File: src/rtl/if_id_if.sv
// IF->ID pipeline bus: fetch-side inputs and decode-side outputs of the IF/ID register.
// The stage uses the slave modport; the pipeline around it uses master.
interface if_id_if #(
  parameter int INSTR_W = 32,
  parameter int PC_W    = 32
);
  logic [INSTR_W-1:0] instruction_IF;
  logic [PC_W-1:0]    PC_sumado_IF;
  logic               valid_IF;
  logic               ready_IF;
  logic [INSTR_W-1:0] instruction_ID;
  logic [PC_W-1:0]    PC_sumado_ID;
  logic               valid_ID;
  logic               ready_ID;

  modport master (
    output instruction_IF, PC_sumado_IF, valid_IF, ready_ID,
    input  ready_IF, instruction_ID, PC_sumado_ID, valid_ID
  );

  modport slave (
    input  instruction_IF, PC_sumado_IF, valid_IF, ready_ID,
    output ready_IF, instruction_ID, PC_sumado_ID, valid_ID
  );
endinterface

File: src/rtl/if_id_stage.sv
// IF/ID pipeline register with a one-entry skid buffer so ready_IF can be a flop.
// Also counts ID stall cycles and flushes that squashed live entries.
module if_id_stage #(
  parameter int                 INSTR_W   = 32,
  parameter int                 PC_W      = 32,
  parameter logic [INSTR_W-1:0] NOP_INSTR = '0,
  parameter int                 CNT_W     = 16
) (
  input  logic             clk,
  input  logic             reset,
  input  logic             flush,
  if_id_if.slave           bus,
  output logic [CNT_W-1:0] stall_count,
  output logic [CNT_W-1:0] flush_count
);

  typedef struct packed {
    logic [INSTR_W-1:0] instr;
    logic [PC_W-1:0]    pc;
  } entry_t;

  localparam logic [CNT_W-1:0] CNT_MAX = '1;

  entry_t           main_q, main_d, skid_q, skid_d, in_entry;
  logic             main_valid_q, main_valid_d;
  logic             skid_valid_q, skid_valid_d;
  logic             ready_q, ready_d;
  logic [CNT_W-1:0] stall_cnt_q, stall_cnt_d;
  logic [CNT_W-1:0] flush_cnt_q, flush_cnt_d;
  logic             accept, consume;

  assign in_entry = '{instr: bus.instruction_IF, pc: bus.PC_sumado_IF};
  assign accept   = bus.valid_IF & ready_q;
  assign consume  = main_valid_q & bus.ready_ID;

  always_comb begin
    // NOTE: every signal gets a hold default before any branch so no path leaves it unassigned (no latch).
    main_d       = main_q;
    main_valid_d = main_valid_q;
    skid_d       = skid_q;
    skid_valid_d = skid_valid_q;
    stall_cnt_d  = stall_cnt_q;
    flush_cnt_d  = flush_cnt_q;

    if (flush) begin
      main_valid_d = 1'b0;
      skid_valid_d = 1'b0;
      if ((main_valid_q || skid_valid_q) && flush_cnt_q != CNT_MAX)
        flush_cnt_d = flush_cnt_q + CNT_W'(1);
    end else begin
      if (consume) begin
        if (skid_valid_q) begin
          main_d       = skid_q;
          skid_valid_d = accept;
          if (accept) skid_d = in_entry;
        end else if (accept) begin
          main_d = in_entry;
        end else begin
          main_valid_d = 1'b0;
        end
      end else if (accept) begin
        // ready_q implies the skid is empty, so a held main spills into skid
        if (main_valid_q) begin
          skid_d       = in_entry;
          skid_valid_d = 1'b1;
        end else begin
          main_d       = in_entry;
          main_valid_d = 1'b1;
        end
      end

      if (main_valid_q && !bus.ready_ID && stall_cnt_q != CNT_MAX)
        stall_cnt_d = stall_cnt_q + CNT_W'(1);
    end

    ready_d = ~skid_valid_d;
  end

  always_ff @(posedge clk) begin
    // NOTE: state is updated with non-blocking assignments so every flop samples pre-edge values.
    if (reset) begin
      main_valid_q <= 1'b0;
      skid_valid_q <= 1'b0;
      ready_q      <= 1'b1;
      stall_cnt_q  <= '0;
      flush_cnt_q  <= '0;
      // NOTE: the data registers are reset too because PC_sumado_ID must read 0 after reset.
      main_q       <= '0;
      skid_q       <= '0;
    end else begin
      main_valid_q <= main_valid_d;
      skid_valid_q <= skid_valid_d;
      ready_q      <= ready_d;
      stall_cnt_q  <= stall_cnt_d;
      flush_cnt_q  <= flush_cnt_d;
      main_q       <= main_d;
      skid_q       <= skid_d;
    end
  end

  assign bus.ready_IF       = ready_q;
  assign bus.valid_ID       = main_valid_q;
  assign bus.instruction_ID = main_valid_q ? main_q.instr : NOP_INSTR;
  assign bus.PC_sumado_ID   = main_q.pc;
  assign stall_count        = stall_cnt_q;
  assign flush_count        = flush_cnt_q;

endmodule
File: src/flat_wrapper.sv
// flat-port wrapper written by rule: the top's interface ports become plain ports
module if_id_stage_flat 
#(
  parameter int                 INSTR_W   = 32,
  parameter int                 PC_W      = 32,
  parameter logic [INSTR_W-1:0] NOP_INSTR = '0,
  parameter int                 CNT_W     = 16
)
  (clk, reset, flush, stall_count, flush_count, bus_instruction_IF, bus_PC_sumado_IF, bus_valid_IF, bus_ready_ID, bus_ready_IF, bus_instruction_ID, bus_PC_sumado_ID, bus_valid_ID);
  if_id_if #(.INSTR_W(INSTR_W), .PC_W(PC_W)) bus_i ();
  input  logic clk;
  input  logic reset;
  input  logic flush;
  output logic [CNT_W-1:0] stall_count;
  output logic [CNT_W-1:0] flush_count;
  input wire logic [$bits(bus_i.instruction_IF)-1:0] bus_instruction_IF;
  input wire logic [$bits(bus_i.PC_sumado_IF)-1:0] bus_PC_sumado_IF;
  input wire logic [$bits(bus_i.valid_IF)-1:0] bus_valid_IF;
  input wire logic [$bits(bus_i.ready_ID)-1:0] bus_ready_ID;
  output wire logic [$bits(bus_i.ready_IF)-1:0] bus_ready_IF;
  output wire logic [$bits(bus_i.instruction_ID)-1:0] bus_instruction_ID;
  output wire logic [$bits(bus_i.PC_sumado_ID)-1:0] bus_PC_sumado_ID;
  output wire logic [$bits(bus_i.valid_ID)-1:0] bus_valid_ID;
  assign bus_i.instruction_IF = bus_instruction_IF;
  assign bus_i.PC_sumado_IF = bus_PC_sumado_IF;
  assign bus_i.valid_IF = bus_valid_IF;
  assign bus_i.ready_ID = bus_ready_ID;
  assign bus_ready_IF = bus_i.ready_IF;
  assign bus_instruction_ID = bus_i.instruction_ID;
  assign bus_PC_sumado_ID = bus_i.PC_sumado_ID;
  assign bus_valid_ID = bus_i.valid_ID;
  if_id_stage #(.INSTR_W(INSTR_W), .PC_W(PC_W), .NOP_INSTR(NOP_INSTR), .CNT_W(CNT_W)) u_core (.clk(clk), .reset(reset), .flush(flush), .bus(bus_i), .stall_count(stall_count), .flush_count(flush_count));
endmodule
File: config.mk
export PLATFORM = ihp-sg13g2
export DESIGN_NAME = if_id_stage_flat
export DESIGN_NICKNAME = d
export VERILOG_FILES = /design/src/rtl/if_id_if.sv /design/src/rtl/if_id_stage.sv /design/src/flat_wrapper.sv
export SDC_FILE = /design/constraint.sdc
export NUM_CORES = 1
export LEC_CHECK = 0
export BUFFER_PORTS_ARGS = -buffer_cell sg13g2_buf_2
export CORE_MARGIN = 17
export CORE_UTILIZATION = 40
export DETAILED_ROUTE_END_ITERATION = 7
export GPL_TIMING_DRIVEN = 0
export HOLD_SLACK_MARGIN = 0.03
export PLACE_DENSITY = 0.66
export RECOVER_POWER = 50
export SYNTH_ARGS = -nofsm -noshare
export SYNTH_HDL_FRONTEND = slang
export SYNTH_SLANG_ARGS = --single-unit
export TNS_END_PERCENT = 5
File: constraint.sdc
create_clock -name clk -period 2 [get_ports clk]
set_clock_uncertainty 0.1 [all_clocks]
set_input_delay 0.6 -clock clk [delete_from_list [all_inputs] [get_ports clk]]
set_output_delay 0.6 -clock clk [all_outputs]
set_load 0.02 [all_outputs]
=== Word-level counts from Yosys, hierarchy flattened ===
Index checks and enable logic that the tools add are counted.

* Output and inout port bits: 98
* Word-level logic and storage cells: 55
* Input port bits: 69
* Flip-flop bits (word level): 163

* Bitwise operators: 4
* $add $sub $neg: 2
* Eq/ne operators: 7
* Mux-type cells: 19
* Reduce and logical (&&, ||, !) cells: 14

{| class="wikitable"
|+ Operator list
! kind !! number
|-
| 64-bit two-way mux || 9
|-
| 16-bit by 1-bit adder with 16-bit output (second input constant) || 2
|-
| 32-bit two-way mux || 1
|-
| 16-bit != test (second input constant) || 2
|-
| 1-bit two-way mux || 9
|-
| 2-bit != test (second input constant) || 4
|-
| 2-bit nonzero test || 3
|-
| 5-bit AND reduction || 1
|-
| 2-bit AND reduction || 2
|-
| 4-bit AND reduction || 1
|-
| 1-bit logical AND || 3
|-
| 3-bit AND reduction || 1
|-
| 1-bit AND || 2
|-
| 2-bit by 1-bit != test with 1-bit output (second input constant) || 1
|-
| 1-bit NOT || 2
|-
| 2-bit OR reduction || 1
|-
| 1-bit logical NOT || 1
|-
| 1-bit logical OR || 1
|}

=== Logic depth before layout (Yosys ltp) ===
Gate-level depths: netlist of run 1.

* Depth after elaboration: 5
* Gate-level depth with buffers: 7
* Depth with buffers taken out: 4

=== Least setup slack after synthesis of run 1 ===
No wires, ideal clock.

* Kind: input port to flip-flop
* Start point: input flush
* End point: register u_core.flush_cnt_q[12], in the netlist u_core.flush_count[12]
* Buffers on the path: 3
* Path slack: 376 ps
* Stages: 7
* Library setup time: 122 ps
* Data arrival time: 1403 ps
* Data required time: 1778 ps
* Cells stage by stage: buf_4 > o21ai_1 > buf_2 > or3_1 > buf_4 > nor4_2 > mux2_1

* Word-level cells in the longest chain between the ends: 1

{| class="wikitable"
|+ RTL lines
! what !! RTL line !! RTL
|-
| start, declared || flat_wrapper.sv:13 || <nowiki>input logic flush;</nowiki>
|-
| 2-bit AND reduction (no source line) || -- ||
|-
| end signal, assigned || if_id_stage.sv:95 || <nowiki>flush_cnt_q <= flush_cnt_d;</nowiki>
|-
| end, declared || if_id_stage.sv:29 || <nowiki>logic [CNT_W-1:0] flush_cnt_q, flush_cnt_d;</nowiki>
|}

Every way passes these cells.
A chain may end at the register's enable or synchronous reset.

=== Final worst setup path of run 1 ===
* Start point: register u_core.main_valid_q, in the netlist u_core.bus.valid_ID
* End point: output bus_instruction_ID[17]

* Word-level cells in the longest chain between the ends: 1

{| class="wikitable"
|+ RTL lines
! what !! RTL line !! RTL
|-
| start, declared || if_id_stage.sv:25 || <nowiki>logic main_valid_q, main_valid_d;</nowiki>
|-
| start signal, assigned || if_id_stage.sv:91 || <nowiki>main_valid_q <= main_valid_d;</nowiki>
|-
| 32-bit two-way mux || if_id_stage.sv:103 || <nowiki>assign bus.instruction_ID = main_valid_q ? main_q.instr : NOP_INSTR;</nowiki>
|-
| end, declared || flat_wrapper.sv:21 || <nowiki>output wire logic [$bits(bus_i.instruction_ID)-1:0] bus_instruction_ID;</nowiki>
|}

Every way passes these cells.

==> results of run 1 <==
[synth_stat cells]
master / count / area, um2
nand2_1: 135 / 980
o21ai_1: 19 / 172
and2_1: 38 / 345
a21oi_1: 90 / 816
buf_4: 3 / 43.5
nor4_1: 4 / 43.5
buf_1: 69 / 501
tiehi: 1 / 7.26
a22oi_1: 1 / 10.8
or4_2: 1 / 16.3
buf_2: 25 / 227
or4_1: 2 / 29.0
buf_8: 1 / 23.6
and3_1: 2 / 25.4
or3_1: 6 / 76.2
nand2b_1: 2 / 18.1
nand3_1: 12 / 109
nor4_2: 4 / 87.1
nor2b_1: 8 / 72.6
nand4_1: 9 / 98.0
and4_1: 6 / 87.1
mux2_1: 69 / 1250
inv_1: 18 / 98.0
nor3_2: 1 / 16.3
a221oi_1: 2 / 29.0
nand3b_1: 1 / 12.7
dfrbpq_1: 163 / 7990
or2_2: 1 / 10.9
nor2_1: 146 / 1060
nor3_1: 81 / 735
[state kept, by name (all words and copies together) (netlist names)]
name and flops:
u_core.skid_q 64, u_core.bus.PC_sumado_ID 32, u_core.main_q 32, u_core.flush_count 16, u_core.stall_count 16, u_core.bus.ready_IF 1
u_core.bus.valid_ID 1, u_core.skid_valid_q 1
[routing by layer]
metal	track usage	vias to the layer above
Metal4	0	0
Metal3	0.141	72
Metal5	0	-
Metal1	-	3892
Metal2	0.207	3233
[power by group through the flow]
stage	clock [mW]	combinational, mW	sequential (mW)
floorplan	0	0.261	4.59
global placement	0	0.418	4.60
detailed placement	0	0.444	4.60
CTS	3.51	0.448	4.56
global route	3.65	0.493	4.57
finish	3.46	0.437	4.56
[worst reg2reg max path, stage by stage, from the launching register on]
cell	delay, ns
dfrbpq_2	0.21
buf_4	0.11
buf_8	0.09
inv_1	0.06
nor4_1	0.17
buf_1	0.18
buf_1	0.23
buf_1	0.17
buf_1	0.20
nand2_1	0.10
a21oi_1	0.08
[logic make-up after synthesis]
family,after synthesis
muxes,69
other,1
and+or+nand+nor,459
DFF,163
buffers and inverters,116
AOI/OAI and AO/OA,112
[through the flow]
| stage | hold WS [ns] | cells |
|---|---|---|
| after global placement | 0.185 | 1246 |
| after floorplan | 0.177 | 1082 |
| after detailed placement | 0.188 | 1307 |
| after CTS | 0.195 | 1359 |
| final | 0.194 | 1359 |
| after global routing | 0.208 | 1359 |
[repair_timing]
action	in CTS	in global routing
endpoints found under the setup margin	52	24
endpoints found under the hold margin	0	0
gates resized for setup	12	4
gates cloned	0	0
setup buffers	0	0
[final timing paths]
path / to / slack, ns / cells past startpoint / from
max: bus_instruction_ID[17] / 0.11 / 6 / u_core.bus.valid_ID$_SDFFE_PP0P_
max reg2reg: u_core.skid_q[21]$_SDFFE_PP0P_ / 0.20 / 10 / u_core.bus.valid_ID$_SDFFE_PP0P_
min reg2reg: u_core.skid_q[12]$_SDFFE_PP0P_ / 0.19 / 2 / u_core.skid_q[12]$_SDFFE_PP0P_
min: u_core.skid_q[12]$_SDFFE_PP0P_ / 0.19 / 2 / u_core.skid_q[12]$_SDFFE_PP0P_
[layout make-up]
cell class,instances,area [um2]
plain buffers,98,787
clock buffers,49,1500
clock inverters,3,16.3
fillers,2152,17000
inverters,18,98.0
multi-input cells,640,6070
flip-flops and latches,163,7990
tie cells,163,1180
repair buffers,225,1850
[placed cells by master, fill, tap and decap left out, types with 8 or more instances in the layout]
cell type / n
and2_1: 36
nand3_1: 12
buf_8: 37
nand2_1: 135
mux2_1: 69
buf_16: 16
buf_1: 206
nand4_1: 9
tiehi: 163
dfrbpq_1: 162
a21oi_1: 90
o21ai_1: 19
nor2_1: 146
nor3_1: 81
inv_1: 21
nor2b_1: 8
buf_2: 109
==> metrics.md, run 1 <==
| Metric | Value |
|---|---|
| Status | `complete, but fails checks` |
| Failing checks | `max-fanout violations` |
| Final Cycle Share | `0.946` |
| Gpl congestion | `0.510` |
| CP Cell Sequence | `buf_4 -> buf_8 -> buf_1 -> buf_2 -> and2_1 -> buf_2` |
| Antenna violations before repair | `0` |
| Critical Path RT | `1.30 ns` |
| DR WL Metal3 | `14800 um` |
| CP arrival | `1.19 ns` |
| Crit-path max cell delay | `0.21 ns` |
| Vias | `7197` |
| Clock Latency Late Sink | `0.37 ns` |
| Drt drc | `0` |
| Avg Inst Size Synth | `16.3 um2` |
| Final setup viols | `0` |
| Hold Crit Class | `reg2reg` |
| Largest family of logic cells by synthesized area | `simple AND/OR/NAND/NOR gates` |
| Post-route cell area | `19500 um2` |
| Clock power share | `0.409` |
| Critical setup path kind | `reg2out` |
| Startpoint Class | `flop` |
| Placed Area | `18100 um2` |
| Static Leak | `1140 nW` |
| Final TNS setup | `0 ns` |
| RSZ-0062 raised after global routing | `no` |
| First-pass GRT wire length | `50800 um` |
| Max-fanout violation count | `1` |
| Crit-path leading delay family | `buffers and inverters` |
| Post-synthesis sequential area ratio | `0.533` |
| Final hold violations | `0` |
| Worst Path Max Fanout | `8` |
| Slew Viols, Final | `0` |
| Final min period | `1.89 ns` |
| Max Cap Viol | `0` |
| Cell Area, Synth | `15000 um2` |
| Die Ht | `228 um` |
| PwrDens | `434 nW/um2` |
| H-Tree Depth | `5` |
| Clock Sinks | `163` |
| DR pass1 iterations | `4` |
| Multiplexer share of the synthesized area | `0.0835` |
| Initial drt markers | `295` |
| Final Worst Setup Slack | `0.108 ns` |
| Place WS | `-0.192 ns` |
| Post-CTS Hold Buffers | `0` |
| Yosys cell types | `30` |
| Ant diodes | `0` |
| Clock Tree Root | `buf_8` |
| XOR/XNOR Fraction of Synth Area | `0` |
| Post-synthesis register bit count | `163` |
| CTS tree | `done` |
| Cell mode on critical path | `buf_2` |
| I/O Pins | `167` |
| F_max | `528 MHz` |
| Reg power frac | `0.539` |
| Vias/cell | `5.30` |
| Die W | `228 um` |
| Mapped Cells | `920` |
| GRT Residual Overflow | `0` |
| Routed Metal2 length | `17900 um` |
| Largest net degree at the start of global routing | `17` |
| Initial core utilization | `0.411` |
| TritonCTS buffer count | `49` |
| Simple-Gate Fraction of Synth Area | `0.255` |
| Internal power | `7.08 mW` |
| Core footprint | `36500 um2` |
| Tapcells | `0` |
| DIE AREA | `51800 um2` |
| Clk slew on worst S/H paths | `0.03 ns` |
| Port bufs | `164` |
| Slew HR | `0.756` |
| Util after Layout | `0.535` |
| Site row count | `50` |
| Metal4 Wirelength | `396 um` |
| HPWL Detailed | `26300 um` |
| GRT Total Usage | `0.0853` |
| Max clock buf depth | `3` |
| Part of the power in combinational logic | `0.052` |
| Worst VDD drop | `10500 uV` |
| Vias in the first global route | `7568` |
| Standard cell with the maximum stage delay on the critical path | `dfrbpq_2` |
| Crit path buf inv count | `5` |
| Highest routed layer | `Metal4` |
| WL final | `33000 um` |
| Sw Share | `0.163` |
| CP endpoint kind | `primary output` |
| Worst-margin pin slew | `0.611 ns` |
| Routed len/inst | `24.3 um` |
| Number of routed nets with antenna violations | `0` |
| # nets final | `1427` |
| Overall power | `8.46 mW` |
| Compound-gate portion of the synthesized area | `0.0686` |
| Switching power of the nets | `1.38 mW` |
| Yosys warnings | `1` |
| Share of layout cells above drive strength 1 | `0.127` |
| Area growth syn-to-layout | `30.1%` |
Power figures use the tool's default switching activity.
==> inputs of run 2 (changes only) <==
==> constraint.sdc (replaced) <==
create_clock -name clk -period 1.9 [get_ports clk]
set_clock_uncertainty 0.1 [all_clocks]
set_input_delay 0.57 -clock clk [delete_from_list [all_inputs] [get_ports clk]]
set_output_delay 0.57 -clock clk [all_outputs]
set_load 0.02 [all_outputs]
==> metrics.md, run 2 (synthesized netlist as in run 1, its figures left out) <==
| Metric | Value |
|---|---|
| Core footprint | `36500 um2` |
| RR Startpoint | `u_core.bus.valid_ID$_SDFFE_PP0P_` |
| Crit-path max cell delay | `0.21 ns` |
| CP Cell Sequence | `buf_8 -> buf_8 -> buf_8 -> buf_4 -> and2_1 -> buf_2` |
| Vias | `7174` |
| Max Cap Viol | `0` |
| Critical Path RT | `1.23 ns` |
| Slew Viols, Final | `0` |
| Final hold violations | `0` |
| Hold wc startpoint | `u_core.skid_q[12]$_SDFFE_PP0P_` |
| TritonCTS buffer count | `49` |
| CTS tree | `done` |
| WL final | `33100 um` |
| First-pass GRT wire length | `50800 um` |
| Metal2 Use GR | `0.207` |
| Gpl congestion | `0.510` |
| GRT Total Usage | `0.0852` |
| Clk slew on worst S/H paths | `0.03 ns` |
| Number of routed nets with antenna violations | `0` |
| # nets final | `1427` |
| Post-CTS Setup Bufs | `0` |
| Site row count | `50` |
| Initial core utilization | `0.411` |
| Multi-input logic area | `6110 um2` |
| Number of flip-flops in the largest register | `64` |
| Status | `complete, but fails checks` |
| CP arrival | `1.15 ns` |
| DR pass1 iterations | `4` |
| Final setup viols | `0` |
| Worst R2R End | `u_core.skid_q[21]$_SDFFE_PP0P_` |
| Util after Layout | `0.543` |
| Drt drc | `0` |
| Register area | `7990 um2` |
| Startpoint Class | `flop` |
| Final Cycle Share | `0.960` |
| DIE AREA | `51800 um2` |
| Die Ht | `228 um` |
| Die W | `228 um` |
| CP Depth | `6` |
| PwrDens | `451 nW/um2` |
| H-Tree Depth | `5` |
| Failing checks | `max-fanout violations` |
| Most frequent cells in the layout | `buf_2, tiehi, dfrbpq_1` |
| Hold Crit Class | `reg2reg` |
| Final min period | `1.82 ns` |
| Worst Hold Path EP | `u_core.skid_q[12]$_SDFFE_PP0P_` |
| Largest register by flop count | `u_core.skid_q` |
| Overall power | `8.93 mW` |
| Area growth syn-to-layout | `32.2%` |
| Standard cell with the maximum stage delay on the critical path | `dfrbpq_2` |
| Vias in the first global route | `7571` |
| Commonest non-fill, non-tap cell in the layout | `buf_2` |
| Port bufs | `164` |
| Vias/cell | `5.28` |
| Slew HR | `0.859` |
| Static Leak | `1140 nW` |
| I/O Pins | `167` |
| GR Util Metal4 | `0` |
| GRT Residual Overflow | `0` |
| Largest net degree at the start of global routing | `17` |
| Routed len/inst | `24.4 um` |
| Clock Tree Root | `buf_8` |
| HPWL Detailed | `26300 um` |
| F_max | `548 MHz` |
| Routing usage on Metal3 | `0.141` |
| Ant diodes | `0` |
| Cell mode on critical path | `buf_8` |
| Worst-margin pin slew | `0.354 ns` |
| Fillers | `2103` |
| Clock Latency Late Sink | `0.37 ns` |
| Max clock buf depth | `3` |
| Final TNS setup | `0 ns` |
| Worst Path Max Fanout | `8` |
| Initial drt markers | `302` |
| RSZ-0062 raised after global routing | `yes` |
| Clock Sinks | `163` |
| CP endpoint kind | `primary output` |
| Post-CTS Hold Buffers | `0` |
| R2r setup slk | `0.15 ns` |
| Max-fanout violation count | `1` |
| Critical setup path kind | `reg2out` |
| Reg2reg path depth | `10` |
| Crit-path leading delay family | `buffers and inverters` |
| Antenna violations before repair | `0` |
| Share of layout cells above drive strength 1 | `0.194` |
| Tapcells | `0` |
| Crit path buf inv count | `5` |
| Hold Path Stages | `2` |
| GR peak layer | `Metal2` |
| Worst VDD drop | `10200 uV` |
-- run 2: cell count changes in the layout (fill, tap and decap cells not counted) --
cell	previous run	this run
nor4_1	7	4
buf_1	206	122
buf_8	37	46
and2_1	36	33
buf_4	4	3
buf_2	109	185
nor4_2	1	4
and2_2	2	5
-- run 2: power by group --
group	switching (mW)	total, mW	internal [mW]
registers	0.0309	4.80	4.77
clock network	1.14	3.64	2.50
logic	0.277	0.480	0.203
total	1.45	8.93	7.47
-- run 2: how the worst max path moves through the flow --
stage                                                start                                        to  slack (ns)
after floorplan                                      flush       u_core.flush_count[12]$_SDFFE_PP0P_        0.31
after global placement                        bus_ready_ID  u_core.bus.PC_sumado_ID[25]$_SDFFE_PP0P_        0.10
after detailed placement                             flush       u_core.flush_count[12]$_SDFFE_PP0P_       -0.26
after CTS                 u_core.bus.valid_ID$_SDFFE_PP0P_                     bus_instruction_ID[7]        0.02
after global routing      u_core.bus.valid_ID$_SDFFE_PP0P_                     bus_instruction_ID[5]      -0.007
final                     u_core.bus.valid_ID$_SDFFE_PP0P_                     bus_instruction_ID[4]        0.08
-- run 2: final cells by class --
class | instances | area share
tie cells | 163 | 0.0597
clock buffers | 49 | 0.0759
clock inverters | 3 | 0.000824
repair buffers | 225 | 0.105
plain buffers | 98 | 0.0423
multi-input cells | 640 | 0.308
inverters | 18 | 0.00495
flip-flops and latches | 163 | 0.403
-- run 2: per-stage QoR --
step / hold WS [ns] / setup slack (ns) / instance area [um2] / std cells
after floorplan: 0.177 / 0.306 / 16200 / 1082
after global placement: 0.185 / 0.103 / 17700 / 1246
after detailed placement: 0.188 / -0.262 / 18100 / 1307
after CTS: 0.195 / 0.0191 / 19700 / 1359
after global routing: 0.208 / -0.00723 / 19800 / 1359
final: 0.194 / 0.0768 / 19800 / 1359
-- run 2: timing repair --
action,4_1_cts,5_1_grt
endpoints found under the setup margin,119,30
pin swaps,0,1
gates resized for setup,16,13
-- run 2: worst min-delay path: stages, from the launching register on --
cell,delay [ns]
dfrbpq_1,0.17
nand2_1,0.04
a21oi_1,0.05
-- run 2: per-layer routing --
metal / wire length, um / up-vias
Metal1: - / 3891
Metal2: 18000 / 3221
Metal3: 14700 / 62
Metal4: 322 / 0
Metal5: 0 / -
==> inputs of run 3 (changes only) <==
--- a/config.mk
+++ b/config.mk
@@ -5,7 +5,7 @@
 export SDC_FILE = /design/constraint.sdc
 export NUM_CORES = 1
 export LEC_CHECK = 0
-export BUFFER_PORTS_ARGS = -buffer_cell sg13g2_buf_2
+export BUFFER_PORTS_ARGS = -buffer_cell sg13g2_buf_1
 export CORE_MARGIN = 17
 export CORE_UTILIZATION = 40
 export DETAILED_ROUTE_END_ITERATION = 7
==> metrics.md, run 3 (synthesized netlist as in run 1, its figures left out) <==
| Metric | Value |
|---|---|
| Worst-margin pin slew | `0.609 ns` |
| Port bufs | `164` |
| CP endpoint kind | `primary output` |
| Initial core utilization | `0.411` |
| Largest net degree at the start of global routing | `17` |
| Area growth syn-to-layout | `29.5%` |
| CP arrival | `1.16 ns` |
| Final hold violations | `0` |
| Max clock buf depth | `3` |
| Clk slew on worst S/H paths | `0.03 ns` |
| Max Cap Viol | `0` |
| RR Startpoint | `u_core.bus.valid_ID$_SDFFE_PP0P_` |
| Final setup viols | `0` |
| Hold wc startpoint | `u_core.skid_q[29]$_SDFFE_PP0P_` |
| GRT Residual Overflow | `0` |
| Commonest non-fill, non-tap cell in the layout | `buf_1` |
| CP Cell Sequence | `buf_4 -> buf_8 -> buf_8 -> buf_4 -> and2_1 -> buf_2` |
| F_max | `545 MHz` |
| Critical Path RT | `1.23 ns` |
| Crit-path leading delay family | `buffers and inverters` |
| WL final | `33100 um` |
| Crit-path max cell delay | `0.19 ns` |
| DR pass1 iterations | `6` |
| Drt drc | `0` |
| Slew HR | `0.757` |
| Vias | `7195` |
| Gpl congestion | `0.509` |
| Overall power | `8.90 mW` |
| Status | `complete, but fails checks` |
| Initial drt markers | `250` |
| Vias in the first global route | `7572` |
| Worst Path Max Fanout | `8` |
| Number of flip-flops in the largest register | `64` |
| TritonCTS buffer count | `49` |
| Tapcells | `0` |
| Critical setup path kind | `reg2out` |
| Most frequent cells in the layout | `buf_1, tiehi, dfrbpq_1` |
| Clock Tree Root | `buf_8` |
| RSZ-0062 raised after global routing | `yes` |
| Die W | `228 um` |
| Antenna violations before repair | `0` |
| Fillers | `2136` |
| Routed len/inst | `24.3 um` |
| Startpoint of the most critical setup path | `u_core.bus.valid_ID$_SDFFE_PP0P_` |
| Failing checks | `max-fanout violations` |
| Vias/cell | `5.29` |
| CTS tree | `done` |
| Share of layout cells above drive strength 1 | `0.0757` |
| Core footprint | `36500 um2` |
| Clock Latency Late Sink | `0.37 ns` |
| Crit path buf inv count | `5` |
| HPWL Detailed | `26200 um` |
| H-Tree Depth | `5` |
| Startpoint Class | `flop` |
| DIE AREA | `51800 um2` |
| Multi-input logic area | `6060 um2` |
| Largest register by flop count | `u_core.skid_q` |
| Site row count | `50` |
| Placed Area | `17800 um2` |
| Final TNS setup | `0 ns` |
| First-pass GRT wire length | `51300 um` |
| GRT Total Usage | `0.0857` |
| PwrDens | `459 nW/um2` |
| Worst VDD drop | `13500 uV` |
| Final min period | `1.83 ns` |
| Standard cell with the maximum stage delay on the critical path | `dfrbpq_2` |
| Max-fanout violation count | `1` |
| Slew Viols, Final | `0` |
| Ant diodes | `0` |
| I/O Pins | `167` |
| Die Ht | `228 um` |
| Clock Sinks | `163` |
| Util after Layout | `0.532` |
| Hold Crit Class | `reg2reg` |
| Final Cycle Share | `0.965` |
| Register area | `7990 um2` |
| Post-route cell area | `19400 um2` |
| # nets final | `1428` |
| Number of routed nets with antenna violations | `0` |
| Static Leak | `1150 nW` |
[run 3: cell count changes in the layout (fill, tap and decap cells not counted), sizes merged]
cell,change
buf,+1
[run 3: path summary, 6_finish.rpt]
| kind | endpoint | slack [ns] | depth (start not counted) |
|---|---|---|---|
| setup / recovery | bus_instruction_ID[4] | 0.07 | 6 |
| hold / removal | u_core.skid_q[29]$_SDFFE_PP0P_ | 0.19 | 2 |
| setup reg to reg | u_core.bus.PC_sumado_ID[25]$_SDFFE_PP0P_ | 0.17 | 10 |
| hold reg to reg | u_core.skid_q[29]$_SDFFE_PP0P_ | 0.19 | 2 |
[run 3: layout make-up]
type | instances | area share
clock inverters | 3 | 0.000841
multi-input cells | 640 | 0.312
plain buffers | 98 | 0.0418
clock buffers | 49 | 0.0775
inverters | 18 | 0.00505
tie cells | 163 | 0.0609
repair buffers | 226 | 0.0901
flip-flops and latches | 163 | 0.411
[run 3: repair_timing]
action,4_1_cts,5_1_grt
endpoints found under the setup margin,119,49
setup buffers,0,1
hold buffers,0,0
gates cloned,0,0
resized for setup,30,11
endpoints found under the hold margin,0,0
[run 3: metal layers]
metal	part of all wire	vias to the layer above	wire, um	GRT usage
Metal4	0.0049	2	163	0
Metal2	0.55	3247	18100	0.210
Metal3	0.45	52	14800	0.140
Metal1	-	3894	-	-
Metal5	0.000091	-	3	0
[run 3: worst register-to-register path, delay by kind of cell, from the launching register on]
kind            cells  stage delay (ns)
simple gates        3             0.29
buf+inv             6             0.93
flops               1             0.19
compound gates      1             0.09
[run 3: through the flow]
stage / setup WS (ns) / hold WS (ns) / cells
final: 0.0666 / 0.193 / 1360
after global routing: -0.00742 / 0.209 / 1360
after global placement: 0.0869 / 0.185 / 1246
after detailed placement: -0.274 / 0.188 / 1307
after CTS: 0.0142 / 0.195 / 1359
after floorplan: 0.306 / 0.177 / 1082
[run 3: power by group]
part,total (mW),switching [mW],internal (mW)
clock,3.65,1.15,2.50
sequential,4.80,0.0312,4.77
combinational,0.451,0.277,0.174
